==> config.mk <==
export PLATFORM = asap7
export DESIGN_NAME = sig_period_meter
export DESIGN_NICKNAME = d
export VERILOG_FILES = /design/src/rtl/sig_period_meter.sv
export SDC_FILE = /design/constraint.sdc
export NUM_CORES = 1
export LEC_CHECK = 0
export BUFFER_PORTS_ARGS = -buffer_cell BUFx4_ASAP7_75t_R
export CAP_MARGIN = 20
export CORE_ASPECT_RATIO = 1.4
export CORE_MARGIN = 1
export CORE_UTILIZATION = 40
export CORNER = WC
export CTS_CLUSTER_SIZE = 20
export DETAILED_ROUTE_END_ITERATION = 12
export PLACE_DENSITY = 0.64
export SLEW_MARGIN = 20
export SYNTH_ARGS = -nofsm -noshare
export SYNTH_HDL_FRONTEND = slang
export SYNTH_SLANG_ARGS = --single-unit
==> constraint.sdc <==
# times in ps, capacitances in fF
create_clock -name clk_i -period 1440 [get_ports clk_i]
set_input_delay 0 -clock clk_i [delete_from_list [all_inputs] [get_ports clk_i]]
set_output_delay 0 -clock clk_i [all_outputs]
set_load 3 [all_outputs]
==> src/rtl/sig_period_meter.sv <==
// Period and high-time meter for a slow signal sampled in the clk_i domain.
// Reports each completed period with a one-cycle strobe and an expected-value match flag.
module sig_period_meter #(
  parameter int CNT_W       = 16,
  parameter int SYNC_STAGES = 2
) (
  input  logic             clk_i,
  input  logic             reset_i,
  input  logic             sig_i,
  input  logic [CNT_W-1:0] exp_period_i,
  input  logic [CNT_W-1:0] exp_high_i,
  output logic [CNT_W-1:0] period_o,
  output logic [CNT_W-1:0] high_o,
  output logic             valid_o,
  output logic             match_o,
  output logic             stall_o
);

  typedef enum logic {
    ST_IDLE,
    ST_MEASURE
  } state_t;

  localparam logic [CNT_W-1:0] CNT_ONE = CNT_W'(1);
  localparam logic [CNT_W-1:0] CNT_MAX = '1;

  logic [SYNC_STAGES-1:0] r_sync;
  logic                   r_s_d;
  state_t                 r_state;
  logic [CNT_W-1:0]       r_per_cnt;
  logic [CNT_W-1:0]       r_hi_cnt;
  logic [CNT_W-1:0]       r_period;
  logic [CNT_W-1:0]       r_high;
  logic                   r_valid;
  logic                   r_match;
  logic                   r_stall;

  logic                   w_s;
  logic                   w_rise;
  logic [CNT_W:0]         w_hi_diff;
  logic                   w_match;
  state_t                 w_state_next;
  logic [CNT_W-1:0]       w_per_next;
  logic [CNT_W-1:0]       w_hi_next;
  logic [CNT_W-1:0]       w_period_next;
  logic [CNT_W-1:0]       w_high_next;
  logic                   w_valid_next;
  logic                   w_match_next;
  logic                   w_stall_next;

  assign w_s    = r_sync[SYNC_STAGES-1];
  assign w_rise = w_s & ~r_s_d;

  // NOTE: every state-holding flop is assigned with <= so all flops update from the same pre-edge values.
  always_ff @(posedge clk_i) begin
    if (reset_i) begin
      r_sync <= '0;
      r_s_d  <= 1'b0;
    end else begin
      r_sync <= {r_sync[SYNC_STAGES-2:0], sig_i};
      r_s_d  <= w_s;
    end
  end

  // Absolute high-time error, one bit wider so the subtraction cannot wrap.
  always_comb begin
    if (r_hi_cnt >= exp_high_i) begin
      w_hi_diff = {1'b0, r_hi_cnt} - {1'b0, exp_high_i};
    end else begin
      w_hi_diff = {1'b0, exp_high_i} - {1'b0, r_hi_cnt};
    end
  end

  assign w_match = (r_per_cnt == exp_period_i) && (w_hi_diff <= (CNT_W+1)'(1));

  // NOTE: every output of this block gets a default first, so no path can infer a latch.
  always_comb begin
    w_state_next  = r_state;
    w_per_next    = r_per_cnt;
    w_hi_next     = r_hi_cnt;
    w_period_next = r_period;
    w_high_next   = r_high;
    w_valid_next  = 1'b0;
    w_match_next  = r_match;
    w_stall_next  = r_stall;

    case (r_state)
      ST_IDLE: begin
        if (w_rise) begin
          w_state_next = ST_MEASURE;
          w_per_next   = CNT_ONE;
          w_hi_next    = CNT_ONE;
          w_stall_next = 1'b0;
        end
      end
      ST_MEASURE: begin
        if (w_rise) begin
          w_period_next = r_per_cnt;
          w_high_next   = r_hi_cnt;
          w_valid_next  = 1'b1;
          w_match_next  = w_match;
          w_per_next    = CNT_ONE;
          w_hi_next     = CNT_ONE;
        end else if (r_per_cnt == CNT_MAX) begin
          // Counter saturated: drop the measurement and wait for a fresh edge to re-arm.
          w_state_next = ST_IDLE;
          w_stall_next = 1'b1;
        end else begin
          w_per_next = r_per_cnt + CNT_ONE;
          w_hi_next  = r_hi_cnt + {{(CNT_W-1){1'b0}}, w_s};
        end
      end
      default: w_state_next = ST_IDLE;
    endcase
  end

  always_ff @(posedge clk_i) begin
    if (reset_i) begin
      r_state   <= ST_IDLE;
      r_per_cnt <= '0;
      r_hi_cnt  <= '0;
      r_period  <= '0;
      r_high    <= '0;
      r_valid   <= 1'b0;
      r_match   <= 1'b0;
      r_stall   <= 1'b0;
    end else begin
      r_state   <= w_state_next;
      r_per_cnt <= w_per_next;
      r_hi_cnt  <= w_hi_next;
      r_period  <= w_period_next;
      r_high    <= w_high_next;
      r_valid   <= w_valid_next;
      r_match   <= w_match_next;
      r_stall   <= w_stall_next;
    end
  end

  assign period_o = r_period;
  assign high_o   = r_high;
  assign valid_o  = r_valid;
  assign match_o  = r_match;
  assign stall_o  = r_stall;

endmodule

# After elaboration in Yosys (flattened, before gate mapping)
# Cells that the tools add are included.
dict set report totals {
  reg_bits 71
  input_bits 35
  out_inout_bits 35
  wordCells 46
}
dict set report op_classes {
  n_addsub 4
  order_cmp 2
  n_eq_ne 6
  n_mux 16
  bitwise 3
  reduce_logical 5
}
# op n
set op_table {}
lappend op_table {{two-way mux 16 bit} 5}
lappend op_table {{one-hot mux 16 bit (2 select lines)} 2}
lappend op_table {{subtractor 16 x 16 -> 17 bit} 2}
lappend op_table {{<= comparator 17 x 1 -> 1 bit (second input constant)} 1}
lappend op_table {{two-way mux 17 bit} 1}
lappend op_table {{adder 16 x 1 -> 16 bit} 1}
lappend op_table {{adder 16 x 1 -> 16 bit (second input constant)} 1}
lappend op_table {{equality test 16 bit} 1}
lappend op_table {{equality test 16 bit (second input constant)} 1}
lappend op_table {{>= comparator 16 bit} 1}
lappend op_table {{two-way mux 1 bit} 6}
lappend op_table {{!= test 2 bit (second input constant)} 2}
lappend op_table {{one-hot mux 1 bit (2 select lines)} 2}
lappend op_table {{AND reduction 2 bit} 2}
lappend op_table {{!= test 3 bit (second input constant)} 1}
lappend op_table {{AND reduction 3 bit} 1}
lappend op_table {{!= test 2 x 1 -> 1 bit (second input constant)} 1}
lappend op_table {{NOT 1 bit} 2}
lappend op_table {{OR reduction 2 bit} 1}
lappend op_table {{bitwise AND 1 bit} 1}
lappend op_table {{logical AND 1 bit} 1}

# Depth between registers and ports, before layout
# Gate-level depths: netlist of run 1.
dict set report depth {
  ltp_word 4
  depth_mapped 13
  ltp_nobuf 11
}

# Worst setup path before layout of run 1
# No wires, ideal clock.
dict set report synth_path {
  path_kind {register -> register}
  start {reg r_hi_cnt[1]}
  end {reg r_match (netlist: match_o)}
  setup_time_ps 28.1
  arrival_ps 722.0
  t_required_ps 1411.9
  slack_ps 689.9
  path_stages_with_launch 13
  period_less_slack_ps 750.1
  cell_sequence {DFFHQNx1 > INVx1 > FAx1 > OA211x2 > OR5x1 > AO21x2 > AOI21x1 > BUFx6f > OR3x1 > AND4x1 > AND5x1 > AND5x1 > AO21x2}
}
dict set report synth_between {
  elab_chain_cells 4
  word_cells_on_any_way 6
  cone_classes {2 x add/sub; 2 x order compare; 1 x mux; 1 x reduce/logical}
}
# element line
set synth_rtl {}
lappend synth_rtl {{start, declared} 31} ;# logic [CNT_W-1:0] r_hi_cnt;
lappend synth_rtl {{start signal, assigned} 130} ;# r_hi_cnt <= w_hi_next;
lappend synth_rtl {{subtractor 16 x 16 -> 17 bit, or another cell as far along} 70} ;# w_hi_diff = {1'b0, exp_high_i} - {1'b0, r_hi_cnt};
lappend synth_rtl {{two-way mux 17 bit (*)} 67} ;# if (r_hi_cnt >= exp_high_i) begin
lappend synth_rtl {{<= comparator 17 x 1 -> 1 bit (*)} 74} ;# assign w_match = (r_per_cnt == exp_period_i) && (w_hi_diff <= (CNT_W+1)'(1));
lappend synth_rtl {{logical AND 1 bit (*)} 74}
lappend synth_rtl {{end signal, assigned} 134} ;# r_match <= w_match_next;
lappend synth_rtl {{end, declared} 35} ;# logic r_match;
# Mark *: on every way between the ends. The rest lies on a longest branch, timed or not.
# A chain may end at the register's enable or synchronous reset.

# Worst setup path in the final report of run 1
# Same ends and word-level chain as after synthesis.

==> qor.csv, run 1 <==
metric;value;unit
Final Util;44.41;%
crit path kind;register to register;
top cell type's share of synthesized area;26.90;%
Die Span Y;18.41;um
DIE AREA;252.7;um2
post-route worst setup slack;587.7;ps
Initial Util;40.73;%
Worst-Margin Slew;239.5;ps
Synth Net Count;656;
Std-Cell Rows;60;
Power Total;0.09305;mW
drt drc;0;
pins over their slew limit;0;
vias in the first global route;5174;
max layer used;M5;
Final Setup Violations;0;
CTS clock-pin slew for the worst setup and hold paths;33;ps
IO buf count;69;
routability congestion estimate;0.5506;
io pins;70;
sequential area share after synthesis;26.90;%
Worst-Skew Late Latency;90;ps
HPWL Detailed;1.245;mm
violation count after the first detailed-route iteration;154;
total core area;189.0;um2
synth cell count leaders;71 x DFFHQNx1, 64 x BUFx2, 55 x XOR2x2;
WL/cell;2.155;um
final period utilization;59.19;%
pwr dens;1109;nW/um2
synthesized area;76.97;um2
Crit-path slowest cell;AO21x1;
Fmax achieved;1173;MHz
CP max stage delay;109;ps
Layout Skew;6.602;ps
WP buf/inv;1;
WP data required;1511;ps
reg2reg path depth;11;
max_cap viols;0;
CTS Buffer Depth;2;
endpoints failing hold;0;
wl on M2;570;um
first-pass GRT wire length;2.556;mm
Seq cells post-synth;71;
Async SR Flop Fraction;0;%
cell count after synthesis;619;
RSZ-0062 raised after global routing;false;
syn_area_per_cell;0.1243;um2
fraction of layout instances using a drive strength above 1;47.96;%
min-delay worst type;primary input to register;
arrival time worst endpoint;924;ps
Most used DFF post-synth;DFFHQNx1;
final net count;669;
Cell variety after synth;39;
CTS resizes;0;
worst IR drop on VDD;677.4;uV
largest net degree at the start of global routing;50;
GRT Overall Usage;7.770;%
clock sink count;71;
fin area;83.91;um2
min cycle time layout;852.3;ps
total grt overflow;0;
top-count cell post-synth;DFFHQNx1;
routed wl M3;929;um
H-tree depth;3;
hold path depth;5;
antenna-violating nets left;0;
Inserted Clock Buffers;9;
Synth area leader;DFFHQNx1;
Worst Setup End Kind;register;
Fillers;952;
CP startpoint kind;register;
Storage cell area;20.70;um2
top post-synthesis cells by area;DFFHQNx1 27%, XOR2x2 11%, BUFx2 6.1%, AND2x2 5.8%, OA211x2 5.8%;
Crit path max-delay family;compound AO/OA/AOI/OAI gates;
area occupied by multi-input gates;47.98;um2
drt pass-1 iters;4;
Fin Setup TNS;0;ps
Leak;1169;nW
yosys warns;1;
number of cells on the critical path;11;
n_diodes;0;
Max-slew headroom;25.16;%
Die Wd;13.72;um
Most common cell on crit path;AO21x2;
status;finished clean;
via count;5325;
P&R area growth vs syn;9.017;%
WL M4;73;um
Post-Route WL;1.629;mm
DR vias/cell;7.044;
crit path cell chain;INVx1, FAx1, OA211x2, OR5x1, AO21x2, AO21x1, AO221x1, AND2x2, XNOR2x2, AND5x1, AO21x2;
CTS tree;built;
Placed Area;81.81;um2
CP max FO;20;
CTS Root Cell;BUFx4;
Place WS;600.8;ps
## repair_timing
action	in CTS	in global routing
setup buffers	0	0
hold endpoints to repair	9	1
hold buffers	5	1
setup endpoints to repair	0	0
## cell type report
type / instances / area share, %
sequential: 71 / 24.67
clock inverter: 2 / 0.1738
clock buffer: 13 / 1.807
timing repair buffer: 79 / 9.279
inverter: 52 / 2.711
multi-input combinational: 419 / 57.19
tap: 120 / 4.170
## routing by layer
metal / GRT usage, % / vias up
M1: - / 2123
M2: 14.79 / 2921
M3: 18.55 / 229
M4: 1.514 / 52
M5: 2.437 / 0
M6: 0 / 0
M7: 0 / -
## state kept, by name, indices dropped and copies added (netlist names)
name       count
high_o        16
valid_o        1
stall_o        1
r_per_cnt     16
r_hi_cnt      16
r_state        1
period_o      16
r_sync         2
r_s_d          1
match_o        1
## per-stage QoR
| step | instances | hold slack, ps |
|---|---|---|
| floorplan | 619 | 9.625 |
| global placement | 735 | 41.28 |
| detailed placement | 735 | 41.47 |
| CTS | 755 | 1.508 |
| global route | 756 | 22.47 |
| finish | 756 | 24.74 |
## power by group
group          internal, mW  switching [mW]
combinational       0.00718         0.00666
clock                0.0153          0.0157
sequential           0.0465        0.000505
total                0.0690          0.0229
## worst paths after layout
path / from / to / slack [ps]
max: r_hi_cnt[1] / match_o / 588
min: reset_i / stall_o / 25
max reg2reg: r_hi_cnt[1] / match_o / 588
min reg2reg: r_sync[0] / r_sync[1] / 73
## worst min-delay path, cell delays in order
cell,delay (ps)
BUFx2,19
BUFx2,24
BUFx4,34
BUFx2,42
AOI21x1,18
## cells in the final DEF, fill, tap and decap left out, types with 3 or more instances in the layout
cell and count:
AND2x2 51, AND3x1 9, AND4x1 15, AND5x1 3
AO21x1 15, AO221x1 7, AOI211x1 7, AOI21x1 9
AOI221x1 3, BUFx2 10, BUFx4 78, DFFHQNx1 71
INVx1 52, MAJx2 14, NAND2x1 48, NAND3x1 3
NOR2x1 12, NOR3x1 4, OA211x2 38, OA21x2 16
OA221x2 3, OA22x2 5, OA33x2 3, OAI21x1 9
OR2x2 15, OR3x1 31, OR4x1 20, OR5x1 6
XNOR2x2 7, XOR2x2 55
## cell families (layout without fill, tap and decap cells)
kind of cell	count (synthesis)	after routing	share of synthesized area (%)
and+or+nand+nor	217	217	26.33
DFF	71	71	26.90
buffers and inverters	129	146	10.76
adders and majority gates	16	16	2.917
AOI/OAI and AO/OA	122	122	19.72
xor gates and xnor gates	64	64	13.37
No activity file was read; power rests on OpenSTA's default activity.
==> inputs of run 2 (changes only) <==
PLACE_DENSITY = 0.66   (was 0.64)
clock period = 680 ps   (was 1440 ps; I/O delays follow)
==> run 2 against run 1 <==
Net effect: critical endpoint unchanged; global-route usage rose by 0.19 points; critical path depth up 2; routed wire length rose by 0.37%; sequential power grew 110%; clock skew increased by 0.12 ps; largest cell class unchanged; power up 130%; critical path type unchanged.
==> qor.csv, run 2 (synthesis gave the netlist of run 1 again) <==
metric;value;unit
crit path kind;register to register;
antenna-violating nets left;0;
fraction of layout instances using a drive strength above 1;51.26;%
n_diodes;0;
P&R area growth vs syn;13.58;%
Power Total;0.2103;mW
Worst-Margin Slew;191.0;ps
Initial Util;40.73;%
drt drc;0;
IO buf count;69;
arrival time worst endpoint;768;ps
drt pass-1 iters;4;
WP buf/inv;2;
max_cap viols;0;
status;finished clean;
first-pass GRT wire length;2.628;mm
total core area;189.0;um2
DIE AREA;252.7;um2
io pins;70;
clock sink count;71;
CP max stage delay;90;ps
min-delay worst type;primary input to register;
HPWL Detailed;1.288;mm
min cycle time layout;677.5;ps
worst IR drop on VDD;863.6;uV
Max-slew headroom;40.32;%
most common cell after layout, fill and taps aside;BUFx4;
Crit-path slowest cell;DFFHQNx1;
CTS clock-pin slew for the worst setup and hold paths;37;ps
crit path cell chain;NAND2x1, FAx1, OA211x2, OR5x1, AO21x2, AOI21x1, BUFx2, BUFx2, AOI211x1, OA33x2, AND5x1, AND5x1, AO21x2;
CTS Root Cell;BUFx4;
Worst-Skew Late Latency;94;ps
violation count after the first detailed-route iteration;104;
RSZ-0062 raised after global routing;true;
highest-count cells in the layout ignoring fill and taps;78 x BUFx4, 71 x DFFHQNx1, 55 x XOR2x2;
largest net degree at the start of global routing;64;
Std-Cell Rows;60;
endpoints failing hold;0;
GRT Overall Usage;7.965;%
H-tree depth;3;
Post-Route WL;1.635;mm
total grt overflow;0;
final period utilization;99.63;%
Crit path max-delay family;compound AO/OA/AOI/OAI gates;
WP data required;770;ps
Fmax achieved;1476;MHz
Leak;1257;nW
DR vias/cell;6.902;
Final Setup Violations;0;
Layout Skew;6.724;ps
CTS tree;built;
via count;5487;
Die Span Y;18.41;um
Worst Setup End Kind;register;
pwr dens;2406;nW/um2
CP max FO;5;
CP startpoint kind;register;
Place WS;-6.957;ps
Die Wd;13.72;um
CTS Buffer Depth;2;
WL/cell;2.057;um
routability congestion estimate;0.5456;
post-route worst setup slack;2.518;ps
pins over their slew limit;0;
final net count;707;
Inserted Clock Buffers;9;
vias in the first global route;5373;
run 2: layout make-up:
cell class | count | area (um2)
Tap cell | 120 | 3.499
Sequential cell | 71 | 20.70
Clock buffer | 12 | 1.764
Clock inverter | 4 | 0.3791
Inverter | 52 | 2.289
Timing Repair Buffer | 117 | 10.79
Fill cell | 964 | 101.5
Multi-Input combinational cell | 419 | 48.00
run 2: worst reg2reg max path, stage by stage, from the launching register on:
cell,delay [ps]
DFFHQNx1,90
NAND2x1,30
FAx1,40
OA211x2,73
OR5x1,73
AO21x2,50
AOI21x1,42
BUFx2,53
BUFx2,37
AOI211x1,19
OA33x2,61
AND5x1,38
AND5x1,34
AO21x2,36
run 2: what timing repair did:
| action | in CTS | in global routing |
|---|---|---|
| cloned | 1 | 0 |
| hold buffers | 7 | 0 |
| endpoints found under the hold margin | 9 | 0 |
| pin swaps | 6 | 1 |
| setup buffers | 2 | 0 |
| setup endpoints to repair | 1 | 2 |
| resized for setup | 1 | 1 |
run 2: per-stage QoR:
stage	cells	util [%]	instance area, um2	hold slack (ps)	TNS, ps
floorplan	619	-	76.98	9.625	-37.48
global placement	769	44.73	84.52	41.98	0
detailed placement	769	44.73	84.52	42.01	-6.957
CTS	795	46.26	87.41	22.56	0
global route	795	46.27	87.42	20.00	-17.50
finish	795	46.27	87.42	21.86	0
run 2: power breakdown:
part / switching (mW) / internal [mW] / leakage (nW)
combinational: 0.0148 / 0.0156 / 1040
sequential: 0.000453 / 0.0984 / 180
clock: 0.0373 / 0.0425 / 39.6
run 2: routing by layer:
layer	wire, um	global-route usage [%]	vias up
M7	0	0	-
M6	0	0	0
M5	50	2.389	0
M4	95	1.576	49
M3	926	18.67	222
M2	562	15.66	3016
M1	-	-	2200
run 2: path summary, 6_finish.rpt:
| kind | startpoint | slack [ps] | to | cells after the start |
|---|---|---|---|---|
| max | r_hi_cnt[0] | 3 | match_o | 13 |
| min | reset_i | 22 | match_o | 6 |
| max reg2reg | r_hi_cnt[0] | 3 | match_o | 13 |
| min reg2reg | r_sync[0] | 67 | r_sync[1] | 1 |
==> inputs of run 3 (changes only) <==
BUFFER_PORTS_ARGS = default   (was -buffer_cell BUFx4_ASAP7_75t_R)
DONT_BUFFER_PORTS = 1   (was default)
PLACE_DENSITY = 0.63   (was 0.66)
==> run 3 against run 2 <==
Net effect: the run now ends with setup timing unresolved; via count down 6.3%; setup slack lost 5.0 ps; hold slack got worse by 16 ps; clock skew grew 0.39 ps; power shrank 12%; flip-flop and latch count did not move; critical path type unchanged.
==> qor.csv, run 3 (synthesis gave the netlist of run 1 again) <==
metric;value;unit
clock sink count;71;
io pins;70;
Storage cell area;20.70;um2
crit path kind;register to register;
highest-count cells in the layout ignoring fill and taps;71 x DFFHQNx1, 55 x XOR2x2, 51 x INVx1, 51 x AND2x2, 48 x NAND2x1;
WL M4;112;um
DR vias/cell;7.042;
CP max FO;5;
CTS Buffer Depth;2;
Power Total;0.1856;mW
CTS Root Cell;BUFx4;
Worst-Margin Slew;184.5;ps
endpoints failing hold;0;
Post-Route WL;1.600;mm
max_cap viols;0;
violation count after the first detailed-route iteration;85;
CTS clock-pin slew for the worst setup and hold paths;39;ps
drt drc;0;
final net count;642;
Fin Setup TNS;-2.447;ps
largest net degree at the start of global routing;64;
Placed Area;77.61;um2
CTS tree;built;
area occupied by multi-input gates;48.00;um2
arrival time worst endpoint;755;ps
post-route worst setup slack;-2.447;ps
Inserted Clock Buffers;9;
via count;5141;
total core area;189.0;um2
Std-Cell Rows;60;
final period utilization;100.4;%
fraction of layout instances using a drive strength above 1;46.07;%
most common cell after layout, fill and taps aside;DFFHQNx1;
Fillers;940;
status;finished with violations;
H-tree depth;3;
Layout Skew;7.112;ps
hold path depth;5;
pins over their slew limit;0;
antenna-violating nets left;0;
routed wl M3;873;um
HPWL Detailed;1.263;mm
Worst-Skew Late Latency;92;ps
Fmax achieved;1465;MHz
CP startpoint kind;register;
worst IR drop on VDD;845.8;uV
RSZ-0062 raised after global routing;true;
DIE AREA;252.7;um2
drt pass-1 iters;6;
Max-slew headroom;42.34;%
IO buf count;0;
min-delay worst type;primary input to register;
n_diodes;0;
pwr dens;2315;nW/um2
failing checks;setup timing;
WL/cell;2.192;um
Leak;1051;nW
Die Span Y;18.41;um
routability congestion estimate;0.5558;
P&R area growth vs syn;4.129;%
wl on M2;546;um
total grt overflow;0;
first-pass GRT wire length;2.488;mm
max layer used;M5;
Initial Util;40.73;%
Worst Setup End Kind;register;
vias in the first global route;4864;
WP data required;752;ps
Final Setup Violations;1;
reg2reg path depth;12;
Inst Count DP;701;
GRT Overall Usage;7.680;%
Hold WS;5.724;ps
fin area;80.15;um2
Die Wd;13.72;um
min cycle time layout;682.4;ps
fin cells;730;
==> run 3: cell count changes in the layout (fill, tap and decap cells not counted), sizes merged <==
cell | before | now
BUF | 129 | 62
INV | 56 | 58
==> run 3: worst paths after layout <==
path | startpoint | endpoint | slack [ps]
worst max-delay path | r_hi_cnt[0] | match_o | -2
worst min-delay path | reset_i | valid_o | 6
worst max register to register | r_hi_cnt[0] | match_o | -2
worst min register to register | r_sync[0] | r_sync[1] | 68
==> run 3: repair_timing <==
action / CTS / global route
hold buffers: 9 / 1
setup buffers: 2 / 0
endpoints found under the hold margin: 9 / 1
cloned: 1 / 0
pin swaps: 6 / 1
endpoints found under the setup margin: 1 / 1
gates resized for setup: 1 / 0
==> run 3: metal layers <==
layer	global-route usage (%)	up-vias
M5	2.470	0
M6	0	0
M3	17.66	234
M4	2.473	54
M1	-	2070
M7	0	-
M2	14.49	2783
==> run 3: per-stage QoR <==
step / setup WS (ps) / utilization [%]
final: -2.447 / 42.42
after global routing: -19.01 / 42.42
after CTS: 0.7913 / 42.38
after detailed placement: -10.73 / 41.07
after global placement: 1.378 / 41.07
after floorplan: -37.48 / -
==> run 3: worst max-delay path, cell delays in order, from the launching register on <==
cell      delay [ps]
DFFHQNx1          89
NAND2x1           30
FAx1              43
OA211x2           75
OR5x1             73
AO21x2            50
AOI21x1           41
BUFx6f            40
OR3x1             23
AND4x1            43
AND5x1            61
AND5x1            61
AO21x2            33
==> run 3: cell type report <==
| type | count | area share, % |
|---|---|---|
| Tap cell | 120 | 4.366 |
| Clock buffer | 10 | 1.292 |
| Multi-Input combinational cell | 419 | 59.89 |
| Clock inverter | 6 | 0.6731 |
| Inverter | 52 | 2.856 |
| Timing Repair Buffer | 52 | 5.094 |
| Sequential cell | 71 | 25.83 |
==> run 3: report_power, final <==
part	internal, mW	total (mW)	switching, mW
Combinational	0.0115	0.0246	0.0122
Sequential	0.0983	0.0989	0.000444
Clock	0.0246	0.0621	0.0374
